### src/rtl/pic_host_sequencer.sv
// pic_host_sequencer: host-side bus sequencer for an 8259-style interrupt controller
//   clk, rst_n                      : clock, asynchronous active-low reset
//   cfg_start/cfg_icw1..4/cfg_ocw1  : init sequence trigger and ICW/OCW values
//   cfg_busy, cfg_done              : init in progress / init completed
//   cmd_*                           : single host register read/write handshake
//   rsp_valid, rsp_rdata            : read data return
//   int_en, pic_int                 : automatic acknowledge enable, controller INT
//   vec_valid, vec_data             : captured interrupt vector
//   pic_* , db_out, db_oe, db_in    : controller bus pins (split data bus)
module pic_host_sequencer #(
    parameter int SETUP_CYC = 1,
    parameter int PULSE_CYC = 2,
    parameter int HOLD_CYC  = 1,
    parameter int GAP_CYC   = 2,
    parameter int ACK_GAP   = 4
) (
    input  logic       clk,
    input  logic       rst_n,
    input  logic       cfg_start,
    input  logic [7:0] cfg_icw1,
    input  logic [7:0] cfg_icw2,
    input  logic [7:0] cfg_icw3,
    input  logic [7:0] cfg_icw4,
    input  logic [7:0] cfg_ocw1,
    output logic       cfg_busy,
    output logic       cfg_done,
    input  logic       cmd_valid,
    output logic       cmd_ready,
    input  logic       cmd_write,
    input  logic       cmd_a0,
    input  logic [7:0] cmd_wdata,
    output logic       rsp_valid,
    output logic [7:0] rsp_rdata,
    input  logic       int_en,
    input  logic       pic_int,
    output logic       vec_valid,
    output logic [7:0] vec_data,
    output logic       pic_cs_n,
    output logic       pic_a0,
    output logic       pic_wr_n,
    output logic       pic_rd_n,
    output logic       pic_inta_n,
    output logic [7:0] db_out,
    output logic       db_oe,
    input  logic [7:0] db_in
);
    typedef enum logic [3:0] {
        IDLE, W_SETUP, W_PULSE, W_HOLD, R_SETUP, R_PULSE, R_HOLD, A_P1, A_GAP, A_P2, A_END
    } state_t;
    localparam int GW = $clog2(ACK_GAP + 2);
    localparam logic [2:0] STEP_END = 3'd5;
    state_t        r_state, w_state_nxt;
    logic [7:0]    r_cnt, w_cnt_nxt;
    logic [GW-1:0] r_gap;
    logic [1:0]    r_int_s;
    logic          r_run;
    logic [2:0]    r_step, w_step_nxt;
    logic [7:0]    r_icw1, r_icw2, r_icw3, r_icw4, r_ocw1, w_step_d, w_launch_d;
    logic          w_last, w_idle, w_cfg_go, w_cfg_wr, w_int_go, w_cmd_go, w_launch, w_launch_a0;
    assign w_last   = r_cnt == 8'd0;
    assign w_idle   = r_state == IDLE;
    assign w_cfg_go = w_idle && cfg_start && !cfg_busy;
    assign w_cfg_wr = w_idle && cfg_busy && r_step != STEP_END;
    // cfg_done is only set while not busy, so it also keeps INTA out of the init sequence
    assign w_int_go = w_idle && !w_cfg_go && cfg_done && int_en && r_int_s[1] && r_gap == '0;
    // r_run holds cmd_ready low during reset even though the FSM already sits in IDLE
    assign cmd_ready = w_idle && r_run && !cfg_busy && !w_cfg_go && !w_int_go;
    assign w_cmd_go  = cmd_ready && cmd_valid;
    assign w_launch  = w_cfg_wr || w_cmd_go;
    // ICW3 only in cascade mode (SNGL=0), ICW4 only when IC4=1
    assign w_step_d = r_step == 3'd0 ? r_icw1 : r_step == 3'd1 ? r_icw2 :
                      r_step == 3'd2 ? r_icw3 : r_step == 3'd3 ? r_icw4 : r_ocw1;
    assign w_step_nxt = r_step == 3'd1 ? (!r_icw1[1] ? 3'd2 : r_icw1[0] ? 3'd3 : 3'd4) :
                        r_step == 3'd2 ? (r_icw1[0] ? 3'd3 : 3'd4) : r_step + 3'd1;
    assign w_launch_a0 = w_cfg_wr ? r_step != 3'd0 : cmd_a0;
    assign w_launch_d  = w_cfg_wr ? w_step_d : cmd_wdata;
    always_comb begin
        w_state_nxt = r_state;
        w_cnt_nxt   = w_last ? r_cnt : r_cnt - 8'd1;
        case (r_state)
            IDLE: begin
                if (w_cfg_wr || (w_cmd_go && cmd_write)) begin
                    w_state_nxt = W_SETUP;
                    w_cnt_nxt   = 8'(SETUP_CYC - 1);
                end else if (w_cmd_go) begin
                    w_state_nxt = R_SETUP;
                    w_cnt_nxt   = 8'(SETUP_CYC - 1);
                end else if (w_int_go) begin
                    w_state_nxt = A_P1;
                    w_cnt_nxt   = 8'(PULSE_CYC - 1);
                end
            end
            W_SETUP: if (w_last) begin w_state_nxt = W_PULSE; w_cnt_nxt = 8'(PULSE_CYC - 1); end
            W_PULSE: if (w_last) begin w_state_nxt = W_HOLD;  w_cnt_nxt = 8'(HOLD_CYC - 1); end
            W_HOLD:  if (w_last) w_state_nxt = IDLE;
            R_SETUP: if (w_last) begin w_state_nxt = R_PULSE; w_cnt_nxt = 8'(PULSE_CYC - 1); end
            R_PULSE: if (w_last) begin w_state_nxt = R_HOLD;  w_cnt_nxt = 8'(HOLD_CYC - 1); end
            R_HOLD:  if (w_last) w_state_nxt = IDLE;
            A_P1:    if (w_last) begin w_state_nxt = A_GAP;   w_cnt_nxt = 8'(GAP_CYC - 1); end
            A_GAP:   if (w_last) begin w_state_nxt = A_P2;    w_cnt_nxt = 8'(PULSE_CYC - 1); end
            A_P2:    if (w_last) w_state_nxt = A_END;
            default: w_state_nxt = IDLE;
        endcase
    end
    always_ff @(posedge clk or negedge rst_n) begin
        if (!rst_n) begin
            r_state <= IDLE;
            r_cnt   <= 8'd0;
        end else begin
            r_state <= w_state_nxt;
            r_cnt   <= w_cnt_nxt;
        end
    end
    // Bus pins are registered from the next state so they never glitch
    always_ff @(posedge clk or negedge rst_n) begin
        if (!rst_n) begin
            r_int_s    <= 2'b00;
            r_run      <= 1'b0;
            r_gap      <= '0;
            pic_cs_n   <= 1'b1;
            pic_wr_n   <= 1'b1;
            pic_rd_n   <= 1'b1;
            pic_inta_n <= 1'b1;
            pic_a0     <= 1'b0;
            db_out     <= 8'd0;
            db_oe      <= 1'b0;
            rsp_valid  <= 1'b0;
            rsp_rdata  <= 8'd0;
            vec_valid  <= 1'b0;
            vec_data   <= 8'd0;
            cfg_busy   <= 1'b0;
            cfg_done   <= 1'b0;
            r_step     <= 3'd0;
            r_icw1     <= 8'd0;
            r_icw2     <= 8'd0;
            r_icw3     <= 8'd0;
            r_icw4     <= 8'd0;
            r_ocw1     <= 8'd0;
        end else begin
            r_int_s    <= {r_int_s[0], pic_int};
            r_run      <= 1'b1;
            r_gap      <= r_state == A_END ? GW'(ACK_GAP) : r_gap - GW'(r_gap != '0);
            pic_cs_n   <= !(w_state_nxt inside {W_SETUP, W_PULSE, W_HOLD, R_SETUP, R_PULSE, R_HOLD});
            pic_wr_n   <= w_state_nxt != W_PULSE;
            pic_rd_n   <= w_state_nxt != R_PULSE;
            pic_inta_n <= !(w_state_nxt inside {A_P1, A_P2});
            db_oe      <= w_state_nxt inside {W_SETUP, W_PULSE, W_HOLD};
            if (w_launch) begin
                pic_a0 <= w_launch_a0;
                db_out <= w_launch_d;
            end
            rsp_valid <= r_state == R_HOLD && w_last;
            if (r_state == R_PULSE && w_last) rsp_rdata <= db_in;
            vec_valid <= r_state == A_P2 && w_last;
            if (r_state == A_P2 && w_last) vec_data <= db_in;
            if (w_cfg_go) begin
                cfg_busy <= 1'b1;
                cfg_done <= 1'b0;
                r_step   <= 3'd0;
                r_icw1   <= cfg_icw1;
                r_icw2   <= cfg_icw2;
                r_icw3   <= cfg_icw3;
                r_icw4   <= cfg_icw4;
                r_ocw1   <= cfg_ocw1;
            end else if (w_cfg_wr) begin
                r_step <= w_step_nxt;
            end else if (w_idle && cfg_busy) begin
                cfg_busy <= 1'b0;
                cfg_done <= 1'b1;
            end
        end
    end
endmodule

### config.mk
export PLATFORM = ihp-sg13g2
export DESIGN_NAME = pic_host_sequencer
export DESIGN_NICKNAME = d
export VERILOG_FILES = /design/src/rtl/pic_host_sequencer.sv
export SDC_FILE = /design/constraint.sdc
export NUM_CORES = 1
export LEC_CHECK = 0
export BUFFER_PORTS_ARGS = -buffer_cell sg13g2_buf_2
export CORE_MARGIN = 20
export CORE_UTILIZATION = 47
export CTS_BUF_LIST = sg13g2_buf_2
export CTS_CLUSTER_SIZE = 4
export DETAILED_ROUTE_END_ITERATION = 8
export PLACE_DENSITY = 0.76
export RECOVER_POWER = 50
export SLEW_MARGIN = 5
export SYNTH_ARGS = -nofsm -noshare
export SYNTH_HDL_FRONTEND = slang
export SYNTH_SLANG_ARGS = --single-unit
### constraint.sdc
create_clock -name clk -period 2.1 [get_ports clk]
set_input_delay 0.42 -clock clk [delete_from_list [all_inputs] [get_ports clk]]
set_output_delay 0.42 -clock clk [all_outputs]
set_load 0.01 [all_outputs]
* Yosys cells after proc, flatten, opt, wreduce, memory -nomap -nowiden
Cells that the tools add are included.
** Word-level totals
- Register bits :: 95
- Latch bits :: 0
- RAM bits :: 0
- ROM bits :: 0
- Bits of input ports :: 64
- Output and inout port bits :: 35
- Memories kept :: 0
** Operators by class
- Add/subtract/negate cells :: 3
- Multipliers :: 0
- Divide/modulo/power cells :: 0
- Magnitude comparators :: 0
- Equal/unequal tests :: 25
- Shift-type cells :: 0
- Multiplexer cells :: 38
- Bitwise logic cells :: 0
- Reductions and logical operators :: 40
** Operator list (count)
- $mux 8 :: 11
- $mux 4 :: 11
- $pmux 4 s9 :: 1
- $eq 4x3->1 const B :: 8
- $pmux 8 s3 :: 1
- $mux 3 :: 7
- $logic_and 1x1->1 :: 18
- $eq 4x2->1 const B :: 4
- $eq 4x4->1 const B :: 4
- $reduce_bool 3->1 :: 3
- $eq 4x1->1 const B :: 2
- $logic_not 8->1 :: 1
- $sub 8x1->8 const B :: 1
- $mux 1 :: 7
- $eq 3x2->1 const B :: 2
- $logic_not 3->1 :: 2
- $reduce_bool 2->1 :: 3
- $reduce_bool 6->1 :: 1
- $logic_not 1->1 :: 5
- $logic_not 4->1 :: 1
- $ne 4x2->1 const B :: 1
- $ne 4x3->1 const B :: 1
- $reduce_or 2->1 :: 2
- $reduce_or 4->1 :: 1
- 7 further kinds :: 8

* Longest topological paths before layout
Gate-level depths: netlist of the first run.
- Depth after elaboration :: 19
- Gate-level depth with buffers :: 9
- Depth with buffers taken out :: 7

* Worst setup path before layout of the first run
OpenSTA, ideal clock, no wires.
- Path type :: input to register
- From :: input cfg_start
- To :: register pic_a0
- Setup time :: 119 ps
- Arrival time :: 1204 ps
- Required time :: 1981 ps
- Setup slack :: 776 ps
- Cell stages on the path :: 7
- Path buffers :: 2
- Cells stage by stage :: nor2_1 > nand3_1 > o21ai_1 > nand2_1 > buf_2 > buf_1 > a21o_1
** On the way
- Cells in the longest elaborated chain, start to end :: 12
- Elaborated cells between the ends (all ways) :: 13
- Those cells by class :: reduce/logical (13)
** Ends and longest elaborated chain
- from (decl) :: RTL line 19 : input logic cfg_start,
- $logic_and 1x1->1 (*) (2 in series) :: RTL line 62 : assign w_cfg_go = w_idle && cfg_start && !cfg_busy;
- $logic_not 1->1 (*) :: RTL line 65, 67
- $logic_and 1x1->1 (5 in series) :: RTL line 65 : assign w_int_go = w_idle && !w_cfg_go && cfg_done && int_en && r_int_s[1] && r_gap == '0;
- $logic_not 1->1 :: RTL line 67 : assign cmd_ready = w_idle && r_run && !cfg_busy && !w_cfg_go && !w_int_go;
- $logic_and 1x1->1 (*) :: RTL line 67
- $logic_and 1x1->1 (*) :: RTL line 68 : assign w_cmd_go = cmd_ready && cmd_valid;
- $logic_or 1x1->1 (*) :: RTL line 69 : assign w_launch = w_cfg_wr || w_cmd_go;
- to (signal assigned) :: RTL line 149 : pic_a0 <= w_launch_a0;
- to (decl) :: RTL line 39 : output logic pic_a0,
Mark *: on every way between the ends. The rest lies on a longest branch, timed or not.
A chain may end at the register's enable or synchronous reset.

* Worst setup path after layout of the first run
- From :: register r_state[1]
- To :: output cmd_ready
** On the way
- Cells in the longest elaborated chain, start to end :: 11
- Elaborated cells between the ends (all ways) :: 14
- Those cells by class :: reduce/logical (14)
** Ends and longest elaborated chain
- from (decl) :: RTL line 52 : state_t r_state, w_state_nxt;
- from (signal assigned) :: RTL line 110 : r_state <= w_state_nxt;
- $logic_not 4->1 (*) :: RTL line 61 : assign w_idle = r_state == IDLE;
- $logic_and 1x1->1 (2 in series) :: RTL line 62
- $logic_not 1->1 :: RTL line 65, 67
- $logic_and 1x1->1 (5 in series) :: RTL line 65
- $logic_not 1->1 :: RTL line 67
- $logic_and 1x1->1 (*) :: RTL line 67
- to (decl) :: RTL line 28 : output logic cmd_ready,
Marks and branches as above.

==> results_dict.tcl, run 1 <==
set metrics [dict create \
    finalWirelength_um 15000 \
    vias 3311 \
    initial_core_util_pct 49.5 \
    cts_setup_buffers 0 \
    clkTransAtPathRegs_ns 0.07 \
    synthXorXnorAreaFrac_pct 0.904 \
    routed_via_density 6.24 \
    htree_levels 4 \
    routedWlPerCell_um 28.2 \
    cts_tree "done" \
    synth_common_cells "dfrbpq_1 (95), mux2_1 (58), nand2_1 (33)" \
    setup-tns-final_ns 0 \
    worst_pin_slew_ns 0.395 \
    p_leak_nw 494 \
    gr-total-overflow 0 \
    fin_nets 596 \
    clock_latency_ns 0.33 \
    fin_ws_ns 0.421 \
    drc 0 \
    netlist_area_um2 8030 \
    hold_buffers 0 \
    status "finished, violations left" \
    ys_types 33 \
    synth_seq_cells 95 \
    dr.first_iter.drc_count 166 \
    violations "max-fanout violations" \
    dieArea_um2 29100 \
    chipWidth_um 171 \
    maxSlewHeadroom_pct 84.2 \
    synth-compound-area-share_pct 10.4 \
    syn2layout_area_growth_pct 14.3 \
    path_max_fanout 8 \
    powerDensity_nw_per_um2 618 \
    synth_fp_nets 454 \
    hp-class "in -> reg" \
    grt_usage_pct 6.97 \
    postSynthAreaPerCell_um2 20.6 \
    synth_cells 390 \
    die_h_um 171 \
    ys_seq_area_share_pct 58.0 \
    first_pass_iters 4 \
    finalHoldViolCount 0 \
    critical_path_arrival_ns 1.26 \
    drv_fanout 1 \
    yosys.area_share.simple_pct 13.9 \
    gp_congestion 0.550 \
    synthMuxAreaShare_pct 13.1 \
    grt_max_degree 17 \
    crit_path_cell_trace "nor4_2, and4_1, buf_2" \
    slowest_stage "nor4_2" \
    finClkSkew_ns 0.0115 \
    critPathKind "reg -> out" \
    final.min_clock_period_ns 1.68 \
    nWellTaps 0 \
    diodes 0 \
    synth_comb_area_leader "simple AND/OR/NAND/NOR gates" \
    fin_crit_sh_pct 79.9 \
    synth_warnings 1 \
    ir_drop_v 0.0108 \
    cts_resized 0 \
    coreArea_um2 16200 \
    slowest_delay_ns 0.34 \
    cp-start-kind "flip-flop" \
    grt_pass1_wl_um 22800 \
    drv_slew 0 \
    ctsRootBufferMaster "buf_2" \
    antenna_found_initial 0 \
    ys.flop_type "dfrbpq_1" \
    hpwl_um 12000 \
    synth.area.top_cells "dfrbpq_1 (58%), mux2_1 (13%), a221oi_1 (3.4%), nand2_1 (3.0%), o21ai_1 (2.8%)" \
    io_buffers 98 \
    num_io_pins 99 \
    fmax_mhz 596 \
    synth_top_area_share_pct 58.0 \
    synth_most_common_cell "dfrbpq_1" \
    drtAntennaViolNets 0 \
    drv_cap 0 \
    setup_viol 0 \
    cts_max_path_buffers 2 \
    drive_gt1_share_pct 20.9 \
    rsz0062_at_grt "no" \
    cp-end-kind "output port" \
    worstPathRequired_ns 1.68 \
    cts_buffers 17 \
    yosysTopAreaCell "dfrbpq_1" \
    clock-sinks 95 \
    placement_rows 33 \
    pre_cts_ws_ns 0.523 \
    grt_pass1_vias 3507 \
]
[worst max-delay path: cells and delay by family, from the launching register on]
kind / cells / cell delay [ns]
AND/OR/NAND/NOR: 2 / 0.58
flip-flops: 1 / 0.26
buffers and inverters: 1 / 0.10
[cell type report]
cell class              instances  area [um^2]
clock inverters                 1         5.44
flip-flops and latches         95         4650
inverters                      15         81.6
fillers                       855         7050
repair buffers                145         1210
clock buffers                  17          154
multi-input cells             257         3070
tie cells                       1         7.26
[cells in the final DEF (no fill, tap or decap), drive strengths merged]
cell type and n:
nor2 12, tiehi 1, nand3b 4, nand3 10
nor2b 3, nand2b 3, mux2 58, dfrbpq 95
a22oi 10, or4 2, or3 2, a21o 4
a21oi 19, xor2 2, nor3 10, and4 3
nand2 36, and2 3, inv 16, buf 162
or2 18, nand4 2, a221oi 19, o21ai 25
xnor2 3, nor4 7, and3 2
[final timing paths]
| check | startpoint | end | slack, ns | cells after the start |
|---|---|---|---|---|
| min | pic_int | r_int_s[0]$_DFF_PN0_ | 0.17 | 1 |
| max reg2reg | r_cnt[0]$_DFF_PN0_ | pic_cs_n$_DFF_PN1_ | 0.51 | 6 |
| min in group asynchronous | rst_n | r_int_s[0]$_DFF_PN0_ | 0.38 | 1 |
| min reg2reg | r_int_s[0]$_DFF_PN0_ | r_int_s[1]$_DFF_PN0_ | 0.21 | 0 |
| max in group asynchronous | rst_n | r_cnt[0]$_DFF_PN0_ | 1.17 | 3 |
| max | r_state[1]$_DFF_PN0_ | cmd_ready | 0.42 | 3 |
[logic make-up after synthesis]
kind of cell | Yosys count
AO/OA/AOI/OAI | 77
XOR/XNOR | 5
buffers and inverters | 37
flip-flops | 95
multiplexers | 58
other | 1
AND/OR/NAND/NOR | 117
[per-stage QoR]
stage / area [um^2] / std cells / hold WS, ns / utilization [%] / power, mW
final: 9180 / 531 / 0.170 / 56.6 / 5.67
after global routing: 9180 / 531 / 0.0983 / 56.6 / 5.97
after CTS: 9210 / 531 / 0.157 / 56.8 / 5.71
after detailed placement: 9050 / 513 / 0.184 / 55.8 / 5.22
after global placement: 9050 / 513 / 0.185 / 55.8 / 5.17
after floorplan: 8030 / 390 / 0.184 / - / 4.71
[sequential cells by signal (all words and copies together), names as in the netlist]
register    cells
cfg_busy        1
pic_cs_n        1
rsp_valid       1
vec_valid       1
r_icw1          8
r_cnt           8
r_state         4
pic_rd_n        1
db_oe           1
r_ocw1          8
db_out          8
r_run           1
r_int_s         2
r_step          3
cfg_done        1
pic_wr_n        1
vec_data        8
r_icw3          8
pic_inta_n      1
pic_a0          1
r_icw4          8
r_gap           3
rsp_rdata       8
r_icw2          8
[where the power goes]
group | internal [mW] | total [mW] | switching [mW]
clock network | 0.160 | 0.515 | 0.355
logic | 0.748 | 1.55 | 0.797
registers | 3.33 | 3.61 | 0.286
total | 4.23 | 5.67 | 1.44
[routing by layer]
layer	wire length [um]	vias up	track usage (%)
Metal3	7080	39	11.7
Metal4	209	0	0
Metal2	7660	1518	16.7
Metal1	-	1754	-
Metal5	0	-	0
Power figures use the tool's default switching activity.
==> run 2, diff against run 1 <==
- ABC_AREA: not set -> 1
- PLACE_DENSITY: 0.76 -> 0.79
- clock period: 2.1 -> 1.5 ns (I/O delays scaled with it)
==> results_dict.tcl, run 2 <==
set metrics [dict create \
    worst_pin_slew_ns 0.335 \
    synth_common_cells "nand2_1 (96), dfrbpq_1 (95), inv_1 (72)" \
    grt_pass1_wl_um 24500 \
    drc 0 \
    drv_slew 0 \
    wirelength_metal2_um 8840 \
    powerDensity_nw_per_um2 856 \
    clock-sinks 95 \
    first_pass_iters 4 \
    die_h_um 170 \
    worstPathRequired_ns 1.70 \
    status "finished, violations left" \
    ctsRootBufferMaster "buf_2" \
    cp-end-kind "flip-flop" \
    netlist_area_um2 7970 \
    routedWlPerCell_um 25.2 \
    synth_most_common_cell "nand2_1" \
    cts_max_path_buffers 2 \
    fmax_mhz 717 \
    wl_metal3_um 6590 \
    hpwl_um 12800 \
    synth_fp_nets 539 \
    synth.area.top_cells "dfrbpq_1 (58%), nand2_1 (8.7%), o21ai_1 (5.6%), mux2_1 (5.0%), inv_1 (4.9%)" \
    finClkSkew_ns 0.0168 \
    crit_path_cell_trace "nor2_2, nand3_1, nor3_2, nand3_1, buf_1, inv_2, nand3_1, buf_4, buf_2, o21ai_1" \
    grt_usage_pct 7.51 \
    clock_latency_ns 0.34 \
    drv_fanout 1 \
    synth_cells 475 \
    layoutNonFillerInstCount 632 \
    htree_levels 4 \
    gr-total-overflow 0 \
    reg2regPathDepth 10 \
    finalHoldViolCount 0 \
    ys_seq_area_share_pct 58.4 \
    cts_tree "done" \
    initial_core_util_pct 49.1 \
    coreArea_um2 16200 \
    syn2layout_area_growth_pct 17.2 \
    synth_warnings 1 \
    grt_max_degree 17 \
    nWellTaps 0 \
    cp-start-kind "flip-flop" \
    path_max_fanout 8 \
    maxSlewHeadroom_pct 86.6 \
    dieArea_um2 29000 \
    setup_viol 0 \
    r2r_start "r_cnt[0]$_DFF_PN0_" \
    holdWs_ns 0.123 \
    critical_path_arrival_ns 1.59 \
    yosysTopAreaCell "dfrbpq_1" \
    slowest_stage "dfrbpq_1" \
    startpoint "r_cnt[0]$_DFF_PN0_" \
    critPathKind "reg -> reg" \
    drtAntennaViolNets 0 \
    final_common_cell "buf_2" \
    dp_cells 605 \
    hp-start "cfg_icw4[0]" \
    placed_area_um2 9100 \
    postSynthAreaPerCell_um2 16.8 \
    slowest_delay_ns 0.21 \
    synth_top_area_share_pct 58.4 \
    p_leak_nw 481 \
    r2r_end "vec_data[7]$_DFFE_PN0P_" \
    gp_congestion 0.540 \
    final_cell_mix "buf_2 (110), nand2_1 (96), dfrbpq_1 (93)" \
    design_area_um2 9340 \
    synth_seq_cells 95 \
    dr.first_iter.drc_count 172 \
    crit_cells 10 \
    final.min_clock_period_ns 1.40 \
    metal4_wirelength_um 479 \
    num_io_pins 99 \
    ys.flop_type "dfrbpq_1" \
    drv_cap 0 \
    total_power_mw 7.99 \
    cpMostUsedCell "nand3_1" \
    path_buf_inv 4 \
    endpoint "vec_data[7]$_DFFE_PN0P_" \
    io_buffers 98 \
    vias 3695 \
    cpLargestDelayFamily "simple AND/OR/NAND/NOR gates" \
    finalWirelength_um 15900 \
    min_path_cells 3 \
    antenna_found_initial 0 \
    fin_ws_ns 0.105 \
    pre_cts_ws_ns 0.0708 \
    clkTransAtPathRegs_ns 0.08 \
    drive_gt1_share_pct 21.7 \
    diodes 0 \
    ir_drop_v 0.0120 \
    fin_nets 697 \
    placement_rows 33 \
    grt_pass1_vias 3730 \
    chipWidth_um 170 \
    cts_buffers 17 \
    routed_via_density 5.85 \
    hp-class "in -> reg" \
    fin_crit_sh_pct 93.0 \
    ys_types 28 \
    ff2ff_setup_slack_ns 0.10 \
    violations "max-fanout violations" \
]
-- run 2: worst min-delay path by stage --
| stage | to |
|---|---|
| floorplan | r_int_s[1]$_DFF_PN0_ |
| global route | r_ocw1[2]$_DFFE_PN0P_ |
| finish | r_icw4[0]$_DFFE_PN0P_ |
| global placement | r_int_s[1]$_DFF_PN0_ |
| CTS | r_int_s[0]$_DFF_PN0_ |
| detailed placement | r_int_s[1]$_DFF_PN0_ |
-- run 2: timing repair --
item / in CTS / in global routing
setup buffers: 0 / 8
hold endpoints to repair: 0 / 1
hold buffers: 0 / 1
setup endpoints to repair: 0 / 27
resized for setup: 0 / 7
-- run 2: where the power goes --
| part | internal, mW | switching (mW) |
|---|---|---|
| Sequential | 4.71 | 0.347 |
| Clock | 0.223 | 0.499 |
| Combinational | 0.957 | 1.25 |
-- run 2: worst reg2reg max path, stage delays in order, from the launching register on --
cell and delay, ns:
dfrbpq_1 0.21, nor2_2 0.09, nand3_1 0.16, nor3_2 0.11, nand3_1 0.12, buf_1 0.10
inv_2 0.05, nand3_1 0.08, buf_4 0.11, buf_2 0.12, o21ai_1 0.11
-- run 2: per-stage QoR --
step                util [%]  setup TNS, ns
global route            57.6        -0.0648
finish                  57.6              0
global placement        56.1              0
CTS                     57.1              0
detailed placement      56.1              0
floorplan                  -              0
-- run 2: cells by family after synthesis --
kind of cell / Yosys count / synth area share, %
compound gates: 89 / 11.0
buf+inv: 88 / 6.90
flops: 95 / 58.4
mux: 22 / 5.01
other cells: 1 / 0.0910
simple gates: 180 / 18.6
-- run 2: cell type report --
cell class              instances  area, um^2
clock buffers                  17         154
fillers                       866        6880
multi-input cells             291        2780
inverters                      74         406
repair buffers                153        1330
tie cells                       1        7.26
flip-flops and latches         95        4660
clock inverters                 1        5.44
-- run 2: per-layer routing --
layer,track usage (%),part of all wire [%]
Metal5,0,0
Metal2,20.3,56
Metal3,10.9,41
Metal4,0,3.0
